--- config.mk ---
export PLATFORM = ihp-sg13g2
export DESIGN_NAME = victim_cache_ctrl
export DESIGN_NICKNAME = d
export VERILOG_FILES = /design/src/rtl/victim_cache_ctrl_pkg.sv /design/src/rtl/vc_tag_match.sv /design/src/rtl/victim_cache_ctrl.sv
export SDC_FILE = /design/constraint.sdc
export NUM_CORES = 1
export LEC_CHECK = 0
export BUFFER_PORTS_ARGS = -buffer_cell sg13g2_buf_2
export CAP_MARGIN = 10
export CORE_MARGIN = 20
export CORE_UTILIZATION = 57
export DETAILED_ROUTE_END_ITERATION = 10
export PLACE_DENSITY = 0.81
export SLEW_MARGIN = 15
export SYNTH_ARGS = -nofsm -noshare
export SYNTH_HDL_FRONTEND = slang
export SYNTH_HIERARCHICAL = 1
export SYNTH_SLANG_ARGS = --single-unit
--- constraint.sdc ---
create_clock -name clk -period 2.81 [get_ports clk]
set_clock_uncertainty 0.1 [all_clocks]
set_input_delay 0.562 -clock clk [delete_from_list [all_inputs] [get_ports clk]]
set_output_delay 0.562 -clock clk [all_outputs]
set_load 0.01 [all_outputs]
--- src/rtl/victim_cache_ctrl_pkg.sv ---
// Shared types and constants for the 4-way victim cache controller.
// Imported by the tag matcher and the controller top.
package victim_cache_ctrl_pkg;

    localparam int VC_WAYS     = 4;
    localparam int VC_OFFSET_W = 4;

    typedef logic [1:0] vc_way_t;

    typedef enum logic [1:0] {
        VC_IDLE,
        VC_WRITEBACK,
        VC_FETCH,
        VC_RESPOND
    } vc_state_t;

endpackage

--- src/rtl/vc_tag_match.sv ---
// Combinational 4-way tag compare with hit-way encode and
// lowest-index invalid-way priority encode.
module vc_tag_match
    import victim_cache_ctrl_pkg::*;
#(
    parameter int TAG_W = 12
) (
    input  logic [VC_WAYS-1:0] valid,
    input  logic [TAG_W-1:0]   tags [VC_WAYS],
    input  logic [TAG_W-1:0]   tag,
    output logic               hit,
    output vc_way_t            hit_way,
    output logic               has_invalid,
    output vc_way_t            invalid_way
);

    always_comb begin
        hit         = 1'b0;
        hit_way     = '0;
        has_invalid = 1'b0;
        invalid_way = '0;
        // Descending scan so the lowest index wins.
        for (int i = VC_WAYS - 1; i >= 0; i--) begin
            if (valid[i] && tags[i] == tag) begin
                hit     = 1'b1;
                hit_way = vc_way_t'(i);
            end
            if (!valid[i]) begin
                has_invalid = 1'b1;
                invalid_way = vc_way_t'(i);
            end
        end
    end

endmodule

--- src/rtl/victim_cache_ctrl.sv ---
// Fully-associative 4-entry victim cache between L1 and memory:
// swaps lines on hit, fetches and absorbs the L1 victim on miss.
module victim_cache_ctrl
    import victim_cache_ctrl_pkg::*;
#(
    parameter int TAG_W  = 12,
    parameter int LINE_W = 128
) (
    input  logic              clk,
    input  logic              rst_n,
    input  logic              l1_req,
    input  logic [TAG_W-1:0]  l1_tag,
    input  logic              l1_vict_vld,
    input  logic              l1_vict_dirty,
    input  logic [TAG_W-1:0]  l1_vict_tag,
    input  logic [LINE_W-1:0] l1_vict_data,
    output logic              l1_resp,
    output logic [LINE_W-1:0] l1_rdata,
    output logic              pmem_read,
    output logic              pmem_write,
    output logic [15:0]       pmem_address,
    output logic [LINE_W-1:0] pmem_wdata,
    input  logic [LINE_W-1:0] pmem_rdata,
    input  logic              pmem_resp,
    output logic              lru_load,
    output vc_way_t           lru_used_way,
    input  vc_way_t           lru_way
);

    vc_state_t            state, state_nxt;
    logic [VC_WAYS-1:0]   valid, dirty, dup;
    logic [TAG_W-1:0]     tags [VC_WAYS];
    logic [LINE_W-1:0]    data [VC_WAYS];
    vc_way_t              way_q, hit_way, invalid_way, pick, ins_way;
    logic                 hit_q, hit, has_invalid, need_wb, ins;
    logic [LINE_W-1:0]    line_q;

    vc_tag_match #(.TAG_W(TAG_W)) u_match (
        .valid       (valid),
        .tags        (tags),
        .tag         (l1_tag),
        .hit         (hit),
        .hit_way     (hit_way),
        .has_invalid (has_invalid),
        .invalid_way (invalid_way)
    );

    // Invalid ways take precedence over the (unreset) LRU tracker.
    assign pick    = has_invalid ? invalid_way : lru_way;
    assign need_wb = valid[pick] & dirty[pick] & l1_vict_vld;

    always_comb begin
        for (int i = 0; i < VC_WAYS; i++)
            dup[i] = valid[i] && tags[i] == l1_vict_tag;
    end

    always_comb begin
        ins     = 1'b0;
        ins_way = way_q;
        if (state == VC_IDLE && l1_req && hit && l1_vict_vld) begin
            ins     = 1'b1;
            ins_way = hit_way;
        end else if (state == VC_RESPOND && !hit_q && l1_vict_vld) begin
            ins = 1'b1;
        end
    end

    always_ff @(posedge clk) begin
        if (!rst_n) state <= VC_IDLE;
        else        state <= state_nxt;
    end

    always_comb begin
        state_nxt    = state;
        l1_resp      = 1'b0;
        l1_rdata     = '0;
        pmem_read    = 1'b0;
        pmem_write   = 1'b0;
        pmem_address = '0;
        pmem_wdata   = '0;
        lru_load     = 1'b0;
        lru_used_way = '0;
        unique case (state)
            VC_IDLE: begin
                if (l1_req)
                    state_nxt = hit     ? VC_RESPOND :
                                need_wb ? VC_WRITEBACK : VC_FETCH;
            end
            VC_WRITEBACK: begin
                pmem_write   = 1'b1;
                pmem_address = {tags[way_q], {VC_OFFSET_W{1'b0}}};
                pmem_wdata   = data[way_q];
                if (pmem_resp) state_nxt = VC_FETCH;
            end
            VC_FETCH: begin
                pmem_read    = 1'b1;
                pmem_address = {l1_tag, {VC_OFFSET_W{1'b0}}};
                if (pmem_resp) state_nxt = VC_RESPOND;
            end
            VC_RESPOND: begin
                l1_resp      = 1'b1;
                l1_rdata     = line_q;
                lru_load     = hit_q | l1_vict_vld;
                lru_used_way = way_q;
                state_nxt    = VC_IDLE;
            end
            default: state_nxt = VC_IDLE;
        endcase
    end

    always_ff @(posedge clk) begin
        if (!rst_n) begin
            valid  <= '0;
            dirty  <= '0;
            hit_q  <= 1'b0;
            way_q  <= '0;
            line_q <= '0;
        end else begin
            unique case (state)
                VC_IDLE: begin
                    if (l1_req) begin
                        hit_q <= hit;
                        if (hit) begin
                            way_q  <= hit_way;
                            line_q <= data[hit_way];
                            if (!l1_vict_vld) valid[hit_way] <= 1'b0;
                        end else begin
                            way_q <= pick;
                        end
                    end
                end
                VC_WRITEBACK: if (pmem_resp) dirty[way_q] <= 1'b0;
                VC_FETCH:     if (pmem_resp) line_q <= pmem_rdata;
                default: ;
            endcase
            // Drop any stale copy so tags stay unique.
            if (ins) begin
                for (int i = 0; i < VC_WAYS; i++)
                    if (dup[i] && vc_way_t'(i) != ins_way) valid[i] <= 1'b0;
                valid[ins_way] <= 1'b1;
                dirty[ins_way] <= l1_vict_dirty;
            end
        end
    end

    always_ff @(posedge clk) begin
        if (ins) begin
            tags[ins_way] <= l1_vict_tag;
            data[ins_way] <= l1_vict_data;
        end
    end

endmodule

--- ihp-sg13g2_excerpts/config.mk ---
# From ihp-sg13g2/config.mk (excerpt)
# A value set with ?= is a default, which the design's own settings replace.
export DONT_USE_CELLS += \
sg13g2_lgcp_1 \
sg13g2_sighold \
sg13g2_slgcp_1 \
sg13g2_dfrbp_2
export CORE_MARGIN ?= 17.5
export PLACE_DENSITY ?= 0.65
export MIN_ROUTING_LAYER    ?= Metal2
export MAX_ROUTING_LAYER    ?= Metal5
--- ihp-sg13g2_excerpts/tech.lef ---
# From ihp-sg13g2/lef/sg13g2_tech.lef (excerpt)
LAYER Metal1
  TYPE ROUTING ;
  DIRECTION HORIZONTAL ;
  PITCH 0.42 ;
  WIDTH 0.16 ;
END Metal1
LAYER Metal2
  TYPE ROUTING ;
  DIRECTION VERTICAL ;
  PITCH 0.48 ;
  WIDTH 0.20 ;
END Metal2
LAYER Metal3
  TYPE ROUTING ;
  DIRECTION HORIZONTAL ;
  PITCH 0.42 ;
  WIDTH 0.20 ;
END Metal3
LAYER Metal4
  TYPE ROUTING ;
  DIRECTION VERTICAL ;
  PITCH 0.48 ;
  WIDTH 0.20 ;
END Metal4
LAYER Metal5
  TYPE ROUTING ;
  DIRECTION HORIZONTAL ;
  PITCH 0.42 ;
  WIDTH 0.20 ;
END Metal5
# From ihp-sg13g2/lef/sg13g2_stdcell.lef (excerpt)
SITE CoreSite
  CLASS CORE ;
  SIZE 0.48 BY 3.78 ;
END CoreSite
--- ihp-sg13g2_excerpts/setRC.tcl ---
# From ihp-sg13g2/setRC.tcl (excerpt)
# Resistance in kohm and capacitance in pF, per um of wire. Final timing uses extracted values instead.
set_layer_rc -layer Metal2 -resistance 2.53519E-03 -capacitance 1.69121E-04
set_layer_rc -layer Metal3 -resistance 1.54329E-03 -capacitance 1.82832E-04
set_layer_rc -layer Metal4 -resistance 6.31424E-04 -capacitance 1.66454E-04
set_layer_rc -layer Metal5 -resistance 6.84051E-04 -capacitance 8.57431E-05
set_wire_rc -signal -resistance 2.07259E-03 -capacitance 1.73072E-04
set_wire_rc -clock -resistance 2.48603E-03 -capacitance 1.44812E-04
--- ihp-sg13g2_excerpts/cells.lib ---
/* An excerpt, not the whole library; the values are those that the flow read. It holds, for a
   selection of cell families, the type with the most total area after synthesis (run 1). It also
   covers part of the worst setup path after layout (run 1). Delay tables are given for some arcs of
   that path. Of an arc's conditions, only those that set its delay on the path are kept. The other
   tables are samples, cut to their first index points. Everything else is left out. */
/* ihp-sg13g2/lib/sg13g2_stdcell_typ_1p20V_25C.lib */
library (sg13g2_stdcell_typ_1p20V_25C) {
  delay_model : table_lookup;
  capacitive_load_unit (1,pf);
  leakage_power_unit : "1pW";
  time_unit : "1ns";
  voltage_unit : "1V";
  nom_temperature : 25;
  nom_voltage : 1.2;
  operating_conditions (sg13g2_stdcell_typ_1p20V_25C) {
    process : 1;
    temperature : 25;
    voltage : 1.2;
  }
  power_lut_template (POWER_7x7ds1) {
    variable_1 : input_transition_time;
    variable_2 : total_output_net_capacitance;
  }
  lu_table_template (TIMING_DELAY_7x7ds1) {
    variable_1 : input_net_transition;
    variable_2 : total_output_net_capacitance;
  }
  power_lut_template (passive_POWER_7x1ds1) {
    variable_1 : input_transition_time;
  }
  cell (sg13g2_a21oi_1) {
    area : 9.072;
    cell_leakage_power : 114.477;
    pin (Y) {
      direction : "output";
      function : "!((A1*A2)+B1)";
    }
    pin (A1) {
      direction : "input";
      capacitance : 0.00301392;
    }
    pin (A2) {
      direction : "input";
      capacitance : 0.00304949;
    }
    pin (B1) {
      direction : "input";
      capacitance : 0.00287829;
    }
  }
  cell (sg13g2_and2_1) {
    area : 9.072;
    cell_leakage_power : 137.61;
    pin (X) {
      direction : "output";
      function : "(A*B)";
    }
    pin (A) {
      direction : "input";
      capacitance : 0.00254256;
    }
    pin (B) {
      direction : "input";
      capacitance : 0.00253612;
    }
  }
  cell (sg13g2_buf_2) {
    area : 9.072;
    pin (X) {
      direction : "output";
      function : "A";
      timing () {
        related_pin : "A";
        timing_sense : positive_unate;
        timing_type : combinational;
        cell_rise (TIMING_DELAY_7x7ds1) {
          index_1 ("0.0186, 0.0966, 0.174, 0.3294, 0.6408, 1.263, 2.5074");
          index_2 ("0.001, 0.0468, 0.078, 0.1296, 0.216, 0.36, 0.6");
          values ( \
            "0.0560683, 0.126202, 0.169967, 0.241918, 0.362315, 0.562233, 0.895548", \
            "0.0935084, 0.164723, 0.20844, 0.280341, 0.400506, 0.601202, 0.934418", \
            "0.117733, 0.190429, 0.234213, 0.306203, 0.42641, 0.626761, 0.960431", \
            "0.152792, 0.229717, 0.272788, 0.344359, 0.46425, 0.664215, 0.997503", \
            "0.200937, 0.287749, 0.330368, 0.401223, 0.520785, 0.719891, 1.05289", \
            "0.26609, 0.368462, 0.411913, 0.48229, 0.601108, 0.800279, 1.13212", \
            "0.354724, 0.48041, 0.528316, 0.600564, 0.719995, 0.917843, 1.24889" \
          );
        }
      }
    }
    pin (A) {
      direction : "input";
      capacitance : 0.00261926;
    }
  }
  cell (sg13g2_dfrbpq_1) {
    area : 48.9888;
    cell_leakage_power : 510.516;
    pin (Q) {
      direction : "output";
      function : "IQ";
    }
    pin (CLK) {
      direction : "input";
      capacitance : 0.00276968;
      internal_power () {
        rise_power (passive_POWER_7x1ds1) {
          index_1 ("0.0186, 0.0966");
          values ( \
            "0.0110468, 0.0106605" \
          );
        }
      }
    }
    pin (D) {
      direction : "input";
      capacitance : 0.00141962;
    }
    pin (RESET_B) {
      direction : "input";
      capacitance : 0.00508666;
    }
    ff (IQ,IQN) {
      clear : "RESET_B'";
      clocked_on : "CLK";
      next_state : "D";
    }
  }
  cell (sg13g2_mux2_1) {
    area : 18.144;
    cell_leakage_power : 246.339;
    pin (X) {
      direction : "output";
      function : "(!S*A0)+(S*A1)";
      internal_power () {
        related_pin : "S";
        rise_power (POWER_7x7ds1) {
          index_1 ("0.0186, 0.0966, 0.174");
          index_2 ("0.001, 0.0234");
          values ( \
            "0.00907677, 0.00945737", \
            "0.00898543, 0.00934673", \
            "0.00895423, 0.00924473" \
          );
        }
      }
    }
    pin (A0) {
      direction : "input";
      capacitance : 0.00278055;
    }
    pin (A1) {
      direction : "input";
      capacitance : 0.00288461;
    }
    pin (S) {
      direction : "input";
      capacitance : 0.00505031;
    }
  }
  cell (sg13g2_nor2b_1) {
    area : 9.072;
    pin (Y) {
      direction : "output";
      function : "!(A+!B_N)";
      timing () {
        related_pin : "A";
        timing_sense : negative_unate;
        timing_type : combinational;
        cell_rise (TIMING_DELAY_7x7ds1) {
          index_1 ("0.0186, 0.0966, 0.174, 0.3294, 0.6408, 1.263, 2.5074");
          index_2 ("0.001, 0.0234, 0.039, 0.0648, 0.108, 0.18, 0.3");
          values ( \
            "0.035322, 0.168088, 0.258256, 0.406608, 0.655046, 1.06863, 1.75833", \
            "0.0582541, 0.20336, 0.293643, 0.442558, 0.691437, 1.1055, 1.79641", \
            "0.0706163, 0.236802, 0.328509, 0.477004, 0.725775, 1.13966, 1.83025", \
            "0.0874777, 0.29499, 0.396034, 0.549591, 0.798989, 1.21307, 1.90281", \
            "0.110197, 0.382883, 0.507566, 0.682776, 0.945476, 1.363, 2.05223", \
            "0.139934, 0.503086, 0.664438, 0.88547, 1.19399, 1.64713, 2.34657", \
            "0.178388, 0.659803, 0.878622, 1.17002, 1.56731, 2.11396, 2.89765" \
          );
        }
      }
    }
    pin (A) {
      direction : "input";
      capacitance : 0.00292348;
    }
    pin (B_N) {
      direction : "input";
      capacitance : 0.00226593;
    }
  }
  cell (sg13g2_o21ai_1) {
    area : 9.072;
    cell_leakage_power : 126.64;
    pin (Y) {
      direction : "output";
      function : "!((A1+A2)*B1)";
    }
    pin (A1) {
      direction : "input";
      capacitance : 0.00337155;
    }
    pin (A2) {
      direction : "input";
      capacitance : 0.0033406;
    }
    pin (B1) {
      direction : "input";
      capacitance : 0.00320963;
    }
  }
  cell (sg13g2_xor2_1) {
    area : 14.5152;
    pin (X) {
      direction : "output";
      function : "(A^B)";
      timing () {
        related_pin : "A";
        timing_sense : positive_unate;
        timing_type : combinational;
        when : "!B";
        cell_fall (TIMING_DELAY_7x7ds1) {
          index_1 ("0.0186, 0.0966, 0.174, 0.3294, 0.6408, 1.263, 2.5074");
          index_2 ("0.001, 0.0234, 0.039, 0.0648, 0.108, 0.18, 0.3");
          values ( \
            "0.0876569, 0.14919, 0.184604, 0.242274, 0.338195, 0.498148, 0.764441", \
            "0.116582, 0.179129, 0.214719, 0.272396, 0.368409, 0.528318, 0.794548", \
            "0.136023, 0.200303, 0.236138, 0.293985, 0.390034, 0.549977, 0.81617", \
            "0.163493, 0.231387, 0.267732, 0.325972, 0.422253, 0.582286, 0.848592", \
            "0.200369, 0.275194, 0.312101, 0.370525, 0.467085, 0.627113, 0.893646", \
            "0.24492, 0.331652, 0.371307, 0.431074, 0.527331, 0.686868, 0.953072", \
            "0.297372, 0.403567, 0.447461, 0.510673, 0.610219, 0.771022, 1.03849" \
          );
        }
      }
    }
    pin (A) {
      direction : "input";
      capacitance : 0.00574527;
    }
    pin (B) {
      direction : "input";
      capacitance : 0.00513561;
    }
  }
}
## After elaboration in Yosys (flattened, before gate mapping)

Memories as Yosys holds them, arrays and structs flattened. A register that Yosys moved wholly into a read port is not among the register bits.
Index checks and enable logic that the tools add are counted.

| word-level totals | value |
|---|---|
| flip-flop bits (word level) | 189 |
| bits in latches | 0 |
| bits in writable memories | 512 |
| ROM bits | 0 |
| input port bits | 288 |
| output and inout port bits | 278 |
| word-level logic and storage cells | 158 |
| memories | 1 |

Memory list:

| memory | depth | bits a word | rd ports | clocked after memory_dff | write ports | RTL line | RTL |
|---|---|---|---|---|---|---|---|
| data | 4 | 128 | 2 | 1 | 1 | victim_cache_ctrl.sv:33 | `logic [LINE_W-1:0] data [VC_WAYS];` |

| cells by class | value |
|---|---|
| $add $sub $neg | 0 |
| multiply operators | 0 |
| divide/modulo/power cells | 0 |
| magnitude comparators | 10 |
| equal/unequal tests | 18 |
| shifts and indexed selects | 0 |
| multiplexer cells | 81 |
| bitwise gates (word level) | 10 |
| reductions and logical operators | 28 |

Operators with widths:

| cell | count |
|---|---|
| two-way mux 128 bit | 5 |
| case mux 128 bit (2 select lines) | 1 |
| == test 12 bit | 8 |
| bitwise mux 48 bit | 1 |
| two-way mux 2 bit | 19 |
| two-way mux 12 bit | 3 |
| two-way mux 4 bit | 9 |
| two-way mux 1 bit | 33 |
| case mux 16 bit (2 select lines) | 1 |
| binary-select mux 12 bit (select 2 bit) | 1 |
| demux 12 bit (select 2 bit) | 1 |
| logical AND 1 bit | 21 |
| less-than comparator 2 x 3 -> 1 bit, second input constant | 4 |
| bitwise AND 4 bit | 2 |
| inequality test 2 bit, second input constant | 4 |
| NOT 4 bit | 2 |
| case mux 2 bit (4 select lines) | 1 |
| demux 1 bit (select 2 bit) | 3 |
| >= comparator 2 x 1 -> 1 bit, second input constant | 3 |
| >= comparator 3 bit, second input constant | 2 |
| NOT 2 -> 3 bit | 2 |
| binary-select mux 1 bit (select 2 bit) | 2 |
| bitwise mux 4 bit | 1 |
| == test 2 bit, second input constant | 2 |
| other kinds (13) | 16 |

## Depth between registers and ports, before layout

Gate-level depths: netlist (run 1).

| depth | value |
|---|---|
| depth in word-level cells | 21 |
| mapped depth | 16 |
| depth with buffers taken out | 10 |

## Cells and area by module

Netlist (run 1), hierarchy kept.

By module, submodules not included:

| module | times used | cells each | area each (um^2) | sequential area each (um^2) |
|---|---|---|---|---|
| victim_cache_ctrl | 1 | 2760 | 67578.6 | 34439.1 |
| vc_tag_match | 1 | 81 | 1061.4 | 0.0 |

## Worst setup path before layout (run 1)

Ideal clock, no wire load.

| timing | value |
|---|---|
| kind | input -> register |
| start point | input port l1_tag[10] |
| end point | register tags[0] (netlist name) |
| library setup time | 0.122 ns |
| arrival | 2.142 ns |
| required time | 2.588 ns |
| setup slack | 0.446 ns |
| cell stages on the path | 16 |
| path buffers | 6 |
| cell sequence | xor2_1 nor4_2 and4_1 nor2_1 nand2_1 buf_4 nand2_2 o21ai_1 buf_2 and2_1 buf_8 nor2b_2 buf_8 buf_16 buf_16 mux2_1 |

| between the ends | value |
|---|---|
| cells in the longest elaborated chain, start to end | 15 |
| elaborated cells on any way between the ends | 27 |
| classes of those cells | 2 x order compare; 4 x eq/ne; 13 x mux; 1 x bitwise; 7 x reduce/logical |

Ends and longest elaborated chain:

| item | RTL line | RTL |
|---|---|---|
| from (decl) | victim_cache_ctrl.sv:12 | `input logic [TAG_W-1:0] l1_tag,` |
| == test 12 bit | vc_tag_match.sv:24 | `if (valid[i] && tags[i] == tag) begin` |
| logical AND 1 bit | vc_tag_match.sv:24 |  |
| two-way mux 1 bit (3 in a row) | vc_tag_match.sv:24 |  |
| two-way mux 1 bit (*) | vc_tag_match.sv:24 |  |
| via hit | victim_cache_ctrl.sv:35 | `logic hit_q, hit, has_invalid, need_wb, ins;` |
| logical AND 1 bit (*) (2 in a row) | victim_cache_ctrl.sv:60 | `if (state == VC_IDLE && l1_req && hit && l1_vict_vld) begin` |
| two-way mux 2 bit | victim_cache_ctrl.sv:60 |  |
| NOT 2 -> 3 bit (not written as such) | victim_cache_ctrl.sv:148 | `tags[ins_way] <= l1_vict_tag;` |
| >= comparator 3 bit (not written as such) / less-than comparator 3 x 1 -> 1 bit (equally long branches) | victim_cache_ctrl.sv:148 |  |
| logical AND 1 bit (not written as such) | victim_cache_ctrl.sv:148 |  |
| two-way mux 12 bit (not written as such) | victim_cache_ctrl.sv:148 |  |
| demux 12 bit (select 2 bit) | victim_cache_ctrl.sv:148 |  |
| bitwise mux 48 bit | victim_cache_ctrl.sv:148 |  |
| to (signal, indexed assignment) | victim_cache_ctrl.sv:148 |  |
| to (decl) | victim_cache_ctrl.sv:32 | `logic [TAG_W-1:0] tags [VC_WAYS];` |

Mark *: on every way through the listed nets, which the timed path passes. The rest lies on a longest branch.
A chain may end at the register's enable or synchronous reset.

## Final worst setup path (run 1)

| timing | value |
|---|---|
| start point | input port l1_tag[2] |
| end point | register line_q[118] |

| between the ends | value |
|---|---|
| cells in the longest elaborated chain, start to end | 10 |
| elaborated cells on any way between the ends | 22 |
| classes of those cells | 5 x eq/ne; 11 x mux; 5 x reduce/logical; 1 x memory |

Ends and longest elaborated chain:

| item | RTL line | RTL |
|---|---|---|
| == test 12 bit | vc_tag_match.sv:24 |  |
| logical AND 1 bit | vc_tag_match.sv:24 |  |
| two-way mux 2 bit (3 in a row) | vc_tag_match.sv:24 |  |
| two-way mux 2 bit (*) | vc_tag_match.sv:24 |  |
| via hit_way[1] | victim_cache_ctrl.sv:34 | `vc_way_t way_q, hit_way, invalid_way, pick, ins_way;` |
| memory read (4 x 128 bit) (*) | n/a |  |
| two-way mux 128 bit (*) | victim_cache_ctrl.sv:123 | `if (hit) begin` |
| two-way mux 128 bit (*) | victim_cache_ctrl.sv:121 | `if (l1_req) begin` |
| case mux 128 bit (2 select lines) (*) | victim_cache_ctrl.sv:119 | `unique case (state)` |
| to (signal assigned) | victim_cache_ctrl.sv:125 | `line_q <= data[hit_way];` |
| to (signal assigned) | victim_cache_ctrl.sv:133 | `VC_FETCH: if (pmem_resp) line_q <= pmem_rdata;` |
| to (decl) | victim_cache_ctrl.sv:36 | `logic [LINE_W-1:0] line_q;` |

Mark *: on every way through the listed nets, which the timed path passes. The rest lies on a longest branch. The select of a mux whose other input is x is not followed.

## Cells and area after synthesis (run 1), for the excerpt's cell types

Instances and area:

| library cell | count | area of all instances (um^2) |
|---|---|---|
| dfrbpq_1 | 703 | 34439.1 |
| mux2_1 | 573 | 10396.5 |
| a21oi_1 | 272 | 2467.6 |
| and2_1 | 268 | 2431.3 |
| o21ai_1 | 142 | 1288.2 |
| nor2b_1 | 137 | 1242.9 |
| xor2_1 | 59 | 856.4 |
| buf_2 | 57 | 517.1 |
| types not in the excerpt (26) | 630 | 15000.9 |
| total | 2841 | 68640.0 |

## Slew, load and delay along the final worst setup path (run 1)

Extracted parasitics: loads include the wires, and delays are computed at the effective capacitance, not at the whole load.

| start of the path | value |
|---|---|
| kind | input -> register |
| arrival at the input port | 0.5620 ns |

Arcs:

| library cell | pins | edge in and out | input wire delay (ns) | input slew (ns) | fanout | load capacitance (pF) | cell delay (ns) |
|---|---|---|---|---|---|---|---|
| buf_2 | A to X | fall to fall | 0.0001 | 0.0001 | 5 | 0.0464 | 0.1120 |
| xor2_1 | A to X | fall to fall | 0.0017 | 0.0813 | 1 | 0.0084 | 0.1316 |
| nor4_2 | A to Y | fall to rise | 0.0001 | 0.0810 | 2 | 0.0126 | 0.2010 |
| and4_1 | B to X | rise to rise | 0.0002 | 0.1640 | 1 | 0.0036 | 0.1875 |
| nor2_1 | A to Y | rise to fall | 0.0000 | 0.0453 | 2 | 0.0110 | 0.0602 |
| nor2b_1 | A to Y | fall to rise | 0.0002 | 0.0656 | 7 | 0.0498 | 0.3410 |
| buf_2 | A to X | rise to rise | 0.0009 | 0.4167 | 6 | 0.0496 | 0.2489 |
| buf_4 | A to X | rise to rise | 0.0024 | 0.1117 | 8 | 0.0603 | 0.1667 |
| buf_1 | A to X | rise to rise | 0.0020 | 0.0765 | 4 | 0.0313 | 0.1624 |
| mux4_1 | S1 to X | rise to fall | 0.0007 | 0.1335 | 1 | 0.0200 | 0.2186 |
| nor2b_1 | B_N to Y | fall to fall | 0.0004 | 0.0936 | 1 | 0.0062 | 0.1037 |
| a21oi_1 | B1 to Y | fall to rise | 0.0001 | 0.0444 | 1 | 0.0090 | 0.1018 |
| a21oi_1 | A2 to Y | rise to fall | 0.0001 | 0.1015 | 1 | 0.0062 | 0.0980 |

| at the end point | value |
|---|---|
| arrival | 2.7041 ns |
| required time | 2.9276 ns |
| setup slack | 0.2235 ns |

==> qor.json, run 1 <==
{
  "die-area": {"value": 0.150, "unit": "mm²"},
  "cts_tree": {"value": "done"},
  "viasPerCell": {"value": 6.10},
  "io-pin-count": {"value": 566},
  "io_buffers": {"value": 561},
  "powerDensity": {"value": 318, "unit": "mW/mm²"},
  "drc_errors": {"value": 0},
  "number_of_max_fanout_violations_in_the_final_report": {"value": 1},
  "taps": {"value": 0},
  "dominantRegCellSynth": {"value": "sg13g2_dfrbpq_1"},
  "final_hold_viol_count": {"value": 0},
  "synth.lib_cells_used.distinct": {"value": 34},
  "post-synth-top-count-cell": {"value": "sg13g2_dfrbpq_1"},
  "failing_checks": {"value": "max-fanout violations"},
  "timing.critical_path.from_type": {"value": "primary input"},
  "placement_rows": {"value": 91},
  "detail_route.iter0.violations": {"value": 1499},
  "initial_utilization": {"value": 57.6, "unit": "%"},
  "critical_path_sink_type": {"value": "flop"},
  "multi_input_area": {"value": 0.0304, "unit": "mm²"},
  "seqCellArea": {"value": 0.0344, "unit": "mm²"},
  "final.hold.worst_slack": {"value": 0.226, "unit": "ns"},
  "whs_path_depth": {"value": 1},
  "yosys-top-cells-area": {"value": "sg13g2_dfrbpq_1, sg13g2_mux2_1, sg13g2_mux4_1"},
  "clkLatencyLatePin": {"value": 0.35, "unit": "ns"},
  "antenna_violations_before_repair": {"value": 2},
  "clock-sinks": {"value": 703},
  "total_power": {"value": 26900, "unit": "µW"},
  "utilization": {"value": 71.1, "unit": "%"},
  "post-cts-setup-buffers": {"value": 0},
  "number_of_cells_in_the_finished_layout_apart_from_fillers": {"value": 4375},
  "worst_r2r_startpoint": {"value": "tags[9]"},
  "cts-buffers-inserted": {"value": 105},
  "yosys.area.top_type_share": {"value": 50.2, "unit": "%"},
  "achievable-frequency": {"value": 387, "unit": "MHz"},
  "timing.critical_path.required": {"value": 2.93, "unit": "ns"},
  "detailedPlacementHpwl": {"value": 123000, "unit": "µm"},
  "timing.slew.headroom": {"value": 81.4, "unit": "%"},
  "syn_area": {"value": 0.0686, "unit": "mm²"},
  "seq_area_frac_synth": {"value": 50.2, "unit": "%"},
  "grt_start_max_net_pins": {"value": 17},
  "drt.antenna.violating_nets": {"value": 0},
  "postRouteWirelength": {"value": 156000, "unit": "µm"},
  "r2r_slack": {"value": 0.31, "unit": "ns"},
  "avgSynthCellArea": {"value": 24.2, "unit": "µm²"},
  "routedWlPerCell": {"value": 35.7, "unit": "µm"},
  "r2r.worst_path.cells": {"value": 12},
  "routed-wl-metal3": {"value": 72000, "unit": "µm"},
  "synth_common_cells": {"value": "sg13g2_dfrbpq_1, sg13g2_mux2_1, sg13g2_a21oi_1"},
  "gpl.final_weighted_congestion": {"value": 0.606},
  "timing.hold.worst_endpoint": {"value": "data[0][41]"},
  "clock_tree.htree_level_count": {"value": 4},
  "cts_root_cell": {"value": "sg13g2_buf_16"},
  "drv.max_cap_violation_count": {"value": 0},
  "status": {"value": "finished, violations left"},
  "core_area": {"value": 0.119, "unit": "mm²"},
  "route.layer.metal2.wl": {"value": 79500, "unit": "µm"},
  "vias_in_the_first_global_route": {"value": 28399},
  "die_w": {"value": 387, "unit": "µm"},
  "final_layout_size_suffix_gt1_share": {"value": 19.5, "unit": "%"},
  "setup_repair_after_global_routing_missed_its_margin": {"value": "no"},
  "route.vias.total": {"value": 26696},
  "final.period_utilization": {"value": 92.0, "unit": "%"},
  "synth_largest_area_cell": {"value": "sg13g2_dfrbpq_1"},
  "ir_worst_vdd": {"value": 7.29, "unit": "mV"},
  "worstHoldPathType": {"value": "flop to flop"},
  "static-leakage-power": {"value": 2.81, "unit": "µW"},
  "synth-seq-cells": {"value": 703},
  "rr_endpoint": {"value": "line_q[118]"},
  "cts.path.max_buffers": {"value": 3},
  "critical_path_peak_fanout": {"value": 8},
  "overflow": {"value": 0},
  "holdCritStartpoint": {"value": "data[0][41]"},
  "antenna_cells": {"value": 0},
  "dr.pass1.iters": {"value": 5},
  "clk_pin_slew": {"value": 0.03, "unit": "ns"},
  "final.min_clock_period": {"value": 2.59, "unit": "ns"},
  "number_of_inserted_filler_cells_in_the_final_layout": {"value": 4891},
  "syn2layout_area_growth": {"value": 23.5, "unit": "%"},
  "synthCells": {"value": 2841},
  "finalSetupViolations": {"value": 0},
  "slew_violations": {"value": 0},
  "synthesis.yosys.warnings": {"value": 4},
  "fp.dieH": {"value": 387, "unit": "µm"},
  "post-place-cells": {"value": 4261},
  "grt_first_pass_wirelength": {"value": 227000, "unit": "µm"},
  "tightest_slew": {"value": 0.466, "unit": "ns"},
  "global_route.usage.total": {"value": 13.2, "unit": "%"},
  "worst-endpoint-arrival": {"value": 2.70, "unit": "ns"},
  "wl_metal4": {"value": 4450, "unit": "µm"},
  "critical_path_class": {"value": "primary input to flop"},
  "design.final.nets": {"value": 4656}
}
==> cell usage in the layout, fill, tap and decap left out <==
master,instances
sg13g2_a21oi_1,272
sg13g2_a221oi_1,1
sg13g2_a22oi_1,14
sg13g2_and2_1,268
sg13g2_and3_1,2
sg13g2_and4_1,1
sg13g2_buf_1,246
sg13g2_buf_16,116
sg13g2_buf_2,643
sg13g2_buf_4,28
sg13g2_buf_8,57
sg13g2_dfrbpq_1,703
sg13g2_inv_1,21
sg13g2_mux2_1,573
sg13g2_mux4_1,268
sg13g2_nand2_1,18
sg13g2_nand2_2,2
sg13g2_nand2b_1,5
sg13g2_nand3_1,11
sg13g2_nand3b_1,1
sg13g2_nand4_1,8
sg13g2_nor2_1,11
sg13g2_nor2b_1,136
sg13g2_nor2b_2,2
sg13g2_nor3_1,2
sg13g2_nor4_1,14
sg13g2_nor4_2,5
sg13g2_o21ai_1,142
sg13g2_or2_1,1
sg13g2_or3_1,1
sg13g2_tiehi,703
sg13g2_tielo,4
sg13g2_xnor2_1,37
sg13g2_xor2_1,59
==> what timing repair did <==
item,CTS,global route
hold buffers,0,0
gates resized for setup,0,1
endpoints found under the setup margin,0,1
==> report_power, final <==
part	switching (µW)	internal (µW)	total (µW)
registers	439	14700	15100
clock network	3010	5830	8850
logic	1250	1750	3000
==> logic make-up (layout without fill, tap and decap cells) <==
| family | Yosys count | in the layout | synth area share, % |
|---|---|---|---|
| muxes | 841 | 841 | 30.0 |
| DFF | 703 | 703 | 50.2 |
| and+or+nand+nor | 488 | 488 | 6.56 |
| AOI/OAI and AO/OA | 429 | 429 | 5.71 |
| buffers and inverters | 282 | 1111 | 5.47 |
| xor gates and xnor gates | 96 | 96 | 2.03 |
| other | 2 | 707 | 0.0211 |
==> worst max-delay path: stages <==
cell and delay, ns:
sg13g2_buf_2 0.11, sg13g2_xor2_1 0.13, sg13g2_nor4_2 0.20, sg13g2_and4_1 0.19, sg13g2_nor2_1 0.06, sg13g2_nor2b_1 0.34, sg13g2_buf_2 0.25, sg13g2_buf_4 0.17
sg13g2_buf_1 0.16, sg13g2_mux4_1 0.22, sg13g2_nor2b_1 0.10, sg13g2_a21oi_1 0.10, sg13g2_a21oi_1 0.10
==> sequential cells by signal, indices dropped and copies added (netlist names), named ones only <==
register,cells
tags,48
dirty,4
valid,4
state,2
line_q,128
hit_q,1
data,512
way_q,2
==> layer usage <==
metal | up-vias | GRT usage (%) | share of wire (%)
Metal1 | 13580 | - | -
Metal2 | 12516 | 31.2 | 51
Metal3 | 594 | 22.1 | 46
Metal4 | 6 | 0.325 | 2.9
Metal5 | - | 0 | 0.021
==> cell type report <==
class / count / share of cell area (%)
tie: 707 / 6.05
clock buffer: 113 / 6.05
sequential: 703 / 40.6
multi-input combinational: 1854 / 35.9
timing repair buffer: 977 / 11.2
clock inverter: 1 / 0.00642
inverter: 20 / 0.128
==> metrics by stage <==
stage          cell area, µm²  worst slack [ns]  TNS (ns)
2_1_floorplan           73800             0.446         0
3_3_place_gp            79600            -0.133    -11.41
3_5_place_dp            79600            -0.133    -12.88
4_1_cts                 84700            0.0891         0
5_1_grt                 84700            0.0827         0
6_report                84700             0.224         0
==> how the worst max path moves through the flow <==
stage	startpoint	to	slack, ns
floorplan	l1_tag[10]	tags[0]	0.45
global route	state[0]	l1_rdata[61]	0.08
detailed placement	l1_tag[2]	data[2][65]	-0.13
global placement	l1_tag[9]	data[2][65]	-0.13
CTS	state[0]	pmem_address[9]	0.09
finish	l1_tag[2]	line_q[118]	0.22
(Power assumes the default switching activity.)
==> inputs of run 2 (changes only) <==
ABC_AREA = 1   (was not set)
PLACE_DENSITY = 0.8   (was 0.81)
clock period = 3.3 ns   (was 2.81 ns; I/O delays follow)
==> qor.json, run 2 <==
{
  "status": {"value": "finished, violations left"},
  "failing_checks": {"value": "max-fanout violations"},
  "drv.max_cap_violation_count": {"value": 0},
  "flip_flop_count_of_the_largest_register_after_layout": {"value": 512},
  "yosys-top-cells-area": {"value": "sg13g2_dfrbpq_1, sg13g2_o21ai_1, sg13g2_nand2_1"},
  "achievable-frequency": {"value": 347, "unit": "MHz"},
  "final_hold_viol_count": {"value": 0},
  "routedWlPerCell": {"value": 28.1, "unit": "µm"},
  "cts_hold_repair.buffers": {"value": 0},
  "post_synth_mux_area_share": {"value": 0, "unit": "%"},
  "cts-resized-gates": {"value": 0},
  "cts.path.max_buffers": {"value": 3},
  "antenna_cells": {"value": 0},
  "dominantRegCellSynth": {"value": "sg13g2_dfrbpq_1"},
  "drc_errors": {"value": 0},
  "static-leakage-power": {"value": 3.21, "unit": "µW"},
  "cts_root_cell": {"value": "sg13g2_buf_16"},
  "taps": {"value": 0},
  "placement_rows": {"value": 96},
  "post-synth-top-count-cell": {"value": "sg13g2_nand2_1"},
  "cts_tree": {"value": "done"},
  "timing.critical_path.from": {"value": "l1_tag[1]"},
  "final.min_clock_period": {"value": 2.88, "unit": "ns"},
  "detailedPlacementHpwl": {"value": 152000, "unit": "µm"},
  "final.setup.worst_slack": {"value": 0.419, "unit": "ns"},
  "sequentialPowerShare": {"value": 55.8, "unit": "%"},
  "synthesis.yosys.warnings": {"value": 4},
  "largest_family_of_logic_cells_by_synthesized_area": {"value": "simple AND/OR/NAND/NOR gates"},
  "syn2layout_area_growth": {"value": 16.8, "unit": "%"},
  "cts-buffers-inserted": {"value": 105},
  "worst_r2r_startpoint": {"value": "tags[1]"},
  "clock_tree.htree_level_count": {"value": 4},
  "number_of_max_fanout_violations_in_the_final_report": {"value": 1},
  "combinationalPowerShare": {"value": 14.1, "unit": "%"},
  "overflow": {"value": 0},
  "seq_area_frac_synth": {"value": 45.0, "unit": "%"},
  "antenna_violations_before_repair": {"value": 0},
  "final.setup.tns": {"value": 0, "unit": "ns"},
  "io_buffers": {"value": 561},
  "synth_xor_area_share": {"value": 0.968, "unit": "%"},
  "layout_common_cells": {"value": "sg13g2_nand2_1, sg13g2_o21ai_1, sg13g2_dfrbpq_1, sg13g2_tiehi, sg13g2_buf_2"},
  "design.final.nets": {"value": 7006},
  "synth_common_cells": {"value": "sg13g2_nand2_1, sg13g2_o21ai_1, sg13g2_dfrbpq_1"},
  "detail_route.iter0.violations": {"value": 2835},
  "critical_path_peak_fanout": {"value": 8},
  "route.vias.total": {"value": 39896},
  "vias_in_the_first_global_route": {"value": 38154},
  "ir_worst_vdd": {"value": 25.7, "unit": "mV"},
  "io-pin-count": {"value": 566},
  "synth-seq-cells": {"value": 703},
  "finalSetupViolations": {"value": 0},
  "layout_commonest_cell": {"value": "sg13g2_nand2_1"},
  "setup_repair_after_global_routing_missed_its_margin": {"value": "no"},
  "global_route.usage.total": {"value": 14.4, "unit": "%"},
  "netSwitchingFraction": {"value": 21.5, "unit": "%"},
  "synth-compound-area-share": {"value": 17.5, "unit": "%"},
  "synth_largest_area_cell": {"value": "sg13g2_dfrbpq_1"},
  "grt_start_max_net_pins": {"value": 17},
  "holdCritStartpoint": {"value": "data[1][54]"},
  "dr.pass1.iters": {"value": 5},
  "viasPerCell": {"value": 5.93},
  "top_regs": {"value": "data x512, line_q x128, tags x48"},
  "worst-endpoint-arrival": {"value": 2.99, "unit": "ns"},
  "powerDensity": {"value": 282, "unit": "mW/mm²"},
  "largest-register": {"value": "data"},
  "switching_power": {"value": 5400, "unit": "µW"},
  "dp_worst_setup_slack": {"value": 0.135, "unit": "ns"},
  "yosys.area.top_type_share": {"value": 45.0, "unit": "%"},
  "syn_area": {"value": 0.0765, "unit": "mm²"},
  "critical_path_sink_type": {"value": "flop"},
  "power_frac_clock": {"value": 30.1, "unit": "%"},
  "crit_path_cell_trace": {"value": "buf_2, inv_4, nand2_1, nand2_1, nor3_1, nand2_1, nor2_2, a21oi_1, nor2_1, inv_1, nor2_1, buf_4, buf_8, buf_8, buf_1, buf_1, nand2_1, nand4_1, o21ai_1, a21oi_1"},
  "crit_slowest_cell": {"value": "sg13g2_nor2_1"},
  "gpl.final_weighted_congestion": {"value": 0.614},
  "synthCells": {"value": 5120},
  "fp.dieH": {"value": 406, "unit": "µm"},
  "clock-sinks": {"value": 703},
  "timing.slew.headroom": {"value": 80.4, "unit": "%"},
  "die_w": {"value": 406, "unit": "µm"},
  "timing.critical_path.from_type": {"value": "primary input"},
  "synth.lib_cells_used.distinct": {"value": 33},
  "timing.critical_path.required": {"value": 3.41, "unit": "ns"},
  "post-cts-setup-buffers": {"value": 0},
  "drt.antenna.violating_nets": {"value": 0},
  "die-area": {"value": 0.165, "unit": "mm²"},
  "internal_power": {"value": 19800, "unit": "µW"},
  "clk_pin_slew": {"value": 0.02, "unit": "ns"},
  "clkLatencyLatePin": {"value": 0.35, "unit": "ns"},
  "slew_violations": {"value": 0},
  "initial_utilization": {"value": 57.6, "unit": "%"},
  "core_area": {"value": 0.133, "unit": "mm²"},
  "worstHoldPathType": {"value": "flop to flop"},
  "synth_simple_gate_area_share": {"value": 23.2, "unit": "%"},
  "tightest_slew": {"value": 0.490, "unit": "ns"},
  "max_stage_delay": {"value": 0.32, "unit": "ns"},
  "critical_path_class": {"value": "primary input to flop"},
  "grt_first_pass_wirelength": {"value": 281000, "unit": "µm"},
  "avgSynthCellArea": {"value": 14.9, "unit": "µm²"},
  "final_layout_size_suffix_gt1_share": {"value": 17.5, "unit": "%"},
  "postRouteWirelength": {"value": 189000, "unit": "µm"},
  "critical-path-top-cell-by-count": {"value": "sg13g2_nand2_1"},
  "final.period_utilization": {"value": 87.3, "unit": "%"}
}
==> run 2: path summary, 6_finish.rpt <==
| check | end | slack (ns) | cells after the start |
|---|---|---|---|
| setup reg to reg | line_q[93] | 0.51 | 19 |
| hold / removal | data[1][54] | 0.20 | 2 |
| setup / recovery | line_q[93] | 0.42 | 20 |
| hold reg to reg | data[1][54] | 0.20 | 2 |
==> run 2: power by group through the flow <==
stage / Clock [µW] / Combinational [µW] / Sequential (µW)
2_1_floorplan: 0 / 2530 / 13800
3_3_place_gp: 0 / 3330 / 14100
3_5_place_dp: 0 / 3460 / 14100
4_1_cts: 7580 / 3490 / 14000
5_1_grt: 7890 / 3920 / 14100
6_report: 7580 / 3550 / 14000
==> run 2: layout make-up <==
| cell class | instances | area [µm²] |
|---|---|---|
| Clock buffer | 113 | 5130 |
| Clock inverter | 1 | 5.44 |
| Fill cell | 6655 | 43500 |
| Inverter | 462 | 2590 |
| Multi-Input combinational cell | 3543 | 31900 |
| Sequential cell | 703 | 34400 |
| Tie cell | 707 | 5130 |
| Timing Repair Buffer | 1196 | 10100 |
==> run 2: metrics by stage <==
step | power [µW] | hold WS (ns) | utilization (%) | std cells | area, µm²
global route | 25900 | 0.211 | 67.3 | 6725 | 89300
floorplan | 16300 | 0.175 | - | 5825 | 81600
CTS | 25100 | 0.197 | 67.3 | 6725 | 89300
finish | 25200 | 0.199 | 67.3 | 6725 | 89300
global placement | 17400 | 0.187 | 63.4 | 6609 | 84100
detailed placement | 17600 | 0.189 | 63.4 | 6611 | 84100
==> run 2: logic make-up after synthesis <==
logic type / count (synthesis)
buffers and inverters: 872
AOI/OAI and AO/OA: 1459
xor gates and xnor gates: 51
other: 2
and+or+nand+nor: 2033
DFF: 703
==> run 2: critical path: cells and delay by family <==
family,cells,cell delay [ns]
buffers and inverters,8,1.00
and+or+nand+nor,9,1.12
AOI/OAI and AO/OA,3,0.21
==> run 2: metal layers <==
metal	share of wire [%]	track usage, %	wire length (µm)	vias to the layer above
Metal3	44	22.9	83400	1897
Metal4	7.0	0.742	13300	33
Metal1	-	-	-	19762
Metal5	0.13	0	250	-
Metal2	49	35.4	92400	18204
==> inputs of run 3 (changes only) <==
ABC_AREA = not set   (was 1)
PLACE_DENSITY = 0.81   (was 0.8)
==> qor.json, run 3 (synthesis gave the netlist of run 1 again) <==
{
  "setup_repair_after_global_routing_missed_its_margin": {"value": "no"},
  "drt.antenna.violating_nets": {"value": 0},
  "worstHoldPathType": {"value": "flop to flop"},
  "largest-register": {"value": "data"},
  "timing.critical_path.required": {"value": 3.45, "unit": "ns"},
  "max_stage_delay": {"value": 0.43, "unit": "ns"},
  "achievable-frequency": {"value": 346, "unit": "MHz"},
  "clock_tree.htree_level_count": {"value": 4},
  "placement_rows": {"value": 91},
  "final.hold.worst_slack": {"value": 0.225, "unit": "ns"},
  "clk_pin_slew": {"value": 0.02, "unit": "ns"},
  "grt_start_max_net_pins": {"value": 17},
  "status": {"value": "finished, violations left"},
  "clock-sinks": {"value": 703},
  "cts-buffers-inserted": {"value": 105},
  "cp_top_family": {"value": "simple AND/OR/NAND/NOR gates"},
  "initial_utilization": {"value": 57.6, "unit": "%"},
  "number_of_buffers_and_inverters_on_the_critical_path": {"value": 4},
  "number_of_max_fanout_violations_in_the_final_report": {"value": 1},
  "overflow": {"value": 0},
  "final.setup.worst_slack": {"value": 0.407, "unit": "ns"},
  "clkLatencyLatePin": {"value": 0.39, "unit": "ns"},
  "fp.dieH": {"value": 387, "unit": "µm"},
  "core_area": {"value": 0.119, "unit": "mm²"},
  "final_hold_viol_count": {"value": 0},
  "cts_hold_repair.buffers": {"value": 0},
  "cts_tree": {"value": "done"},
  "final_layout_size_suffix_gt1_share": {"value": 18.2, "unit": "%"},
  "detail_route.iter0.violations": {"value": 1501},
  "gpl.final_weighted_congestion": {"value": 0.604},
  "critical-path-top-cell-by-count": {"value": "sg13g2_buf_2"},
  "global_route.usage.total": {"value": 13.2, "unit": "%"},
  "flip_flop_count_of_the_largest_register_after_layout": {"value": 512},
  "finalSetupViolations": {"value": 0},
  "powerDensity": {"value": 274, "unit": "mW/mm²"},
  "tightest_slew": {"value": 0.540, "unit": "ns"},
  "dr.pass1.iters": {"value": 5},
  "static-leakage-power": {"value": 2.84, "unit": "µW"},
  "io_buffers": {"value": 561},
  "slew_violations": {"value": 0},
  "antenna_violations_before_repair": {"value": 2},
  "viasPerCell": {"value": 6.07},
  "placed_cell_area": {"value": 0.0786, "unit": "mm²"},
  "die-area": {"value": 0.150, "unit": "mm²"},
  "post-cts-setup-buffers": {"value": 0},
  "drv.max_cap_violation_count": {"value": 0},
  "route.vias.total": {"value": 26318},
  "postRouteWirelength": {"value": 156000, "unit": "µm"},
  "final.min_clock_period": {"value": 2.89, "unit": "ns"},
  "timing.slew.headroom": {"value": 78.5, "unit": "%"},
  "number_of_cells_in_the_finished_layout_apart_from_fillers": {"value": 4337},
  "syn2layout_area_growth": {"value": 22.0, "unit": "%"},
  "die_w": {"value": 387, "unit": "µm"},
  "crit_slowest_cell": {"value": "sg13g2_nor2b_1"},
  "cts.path.max_buffers": {"value": 3},
  "post-place-cells": {"value": 4223},
  "critical_path_peak_fanout": {"value": 8},
  "detailedPlacementHpwl": {"value": 122000, "unit": "µm"},
  "timing.critical_path.from_type": {"value": "primary input"},
  "vias_in_the_first_global_route": {"value": 27993},
  "critical_path_class": {"value": "primary input to flop"},
  "failing_checks": {"value": "max-fanout violations"},
  "top_regs": {"value": "data x512, line_q x128, tags x48"},
  "routedWlPerCell": {"value": 35.9, "unit": "µm"},
  "worst-endpoint-arrival": {"value": 3.05, "unit": "ns"},
  "design.final.nets": {"value": 4618},
  "io-pin-count": {"value": 566},
  "dp_worst_setup_slack": {"value": 0.0281, "unit": "ns"},
  "crit_path_cell_trace": {"value": "buf_2, xor2_1, nor4_2, and4_1, nor2_1, nor2b_1, buf_2, buf_2, buf_1, mux4_1, nor2b_1, a21oi_1, a21oi_1"},
  "stdcell_area": {"value": 0.0837, "unit": "mm²"},
  "taps": {"value": 0},
  "layout_common_cells": {"value": "sg13g2_dfrbpq_1, sg13g2_tiehi, sg13g2_buf_2"},
  "final.period_utilization": {"value": 87.7, "unit": "%"},
  "antenna_cells": {"value": 0},
  "utilization": {"value": 70.2, "unit": "%"},
  "ir_worst_vdd": {"value": 5.97, "unit": "mV"},
  "cts_root_cell": {"value": "sg13g2_buf_16"},
  "cts-resized-gates": {"value": 0},
  "grt_first_pass_wirelength": {"value": 226000, "unit": "µm"},
  "drc_errors": {"value": 0},
  "critical_path_sink_type": {"value": "flop"}
}
==> run 3: changes by cell type in the layout (fill, tap and decap cells not counted), sizes merged, moves of 94 or more <==
cell	before	now
nand2b	265	5
mux4	0	268
mux2	0	573
a21oi	547	272
o21ai	843	142
and2	0	268
nand2	1264	20
nand4	102	8
nand3	188	11
buf	1309	1052
inv	463	21
==> run 3: power breakdown <==
group | switching [µW] | total (µW) | internal (µW)
Sequential | 372 | 12800 | 12500
Clock | 2590 | 7560 | 4970
Combinational | 1050 | 2520 | 1470
==> run 3: per-layer routing <==
metal	share of wire (%)	routed length (µm)	global-route usage (%)
Metal2	52	81100	31.6
Metal3	46	71000	21.7
Metal4	2.2	3380	0.261
Metal5	0.031	48	0
==> run 3: worst paths after layout <==
check / start / end / slack [ns] / cells after the start
max reg2reg: tags[40] / data[1][103] / 0.56 / 12
min reg2reg: line_q[45] / line_q[45] / 0.23 / 2
min: line_q[45] / line_q[45] / 0.23 / 2
max: l1_tag[10] / line_q[33] / 0.41 / 13
==> run 3: worst min-delay path, stage by stage, from the launching register on <==
cell and delay, ns:
sg13g2_dfrbpq_1 0.17, sg13g2_o21ai_1 0.09, sg13g2_a21oi_1 0.03
==> run 3: final cells by class <==
| class | instances | area [µm²] |
|---|---|---|
| clock inverter | 1 | 5.44 |
| inverter | 20 | 109 |
| tie | 707 | 5130 |
| multi-input combinational | 1854 | 30400 |
| timing repair buffer | 939 | 8480 |
| sequential | 703 | 34400 |
| fill | 4949 | 35500 |
| clock buffer | 113 | 5130 |
==> run 3: metrics by stage <==
| step | total power [µW] | TNS (ns) |
|---|---|---|
| 2_1_floorplan | 14600 | 0 |
| 3_3_place_gp | 15300 | -0.0958 |
| 3_5_place_dp | 15400 | 0 |
| 4_1_cts | 22900 | 0 |
| 5_1_grt | 23500 | 0 |
| 6_report | 22900 | 0 |
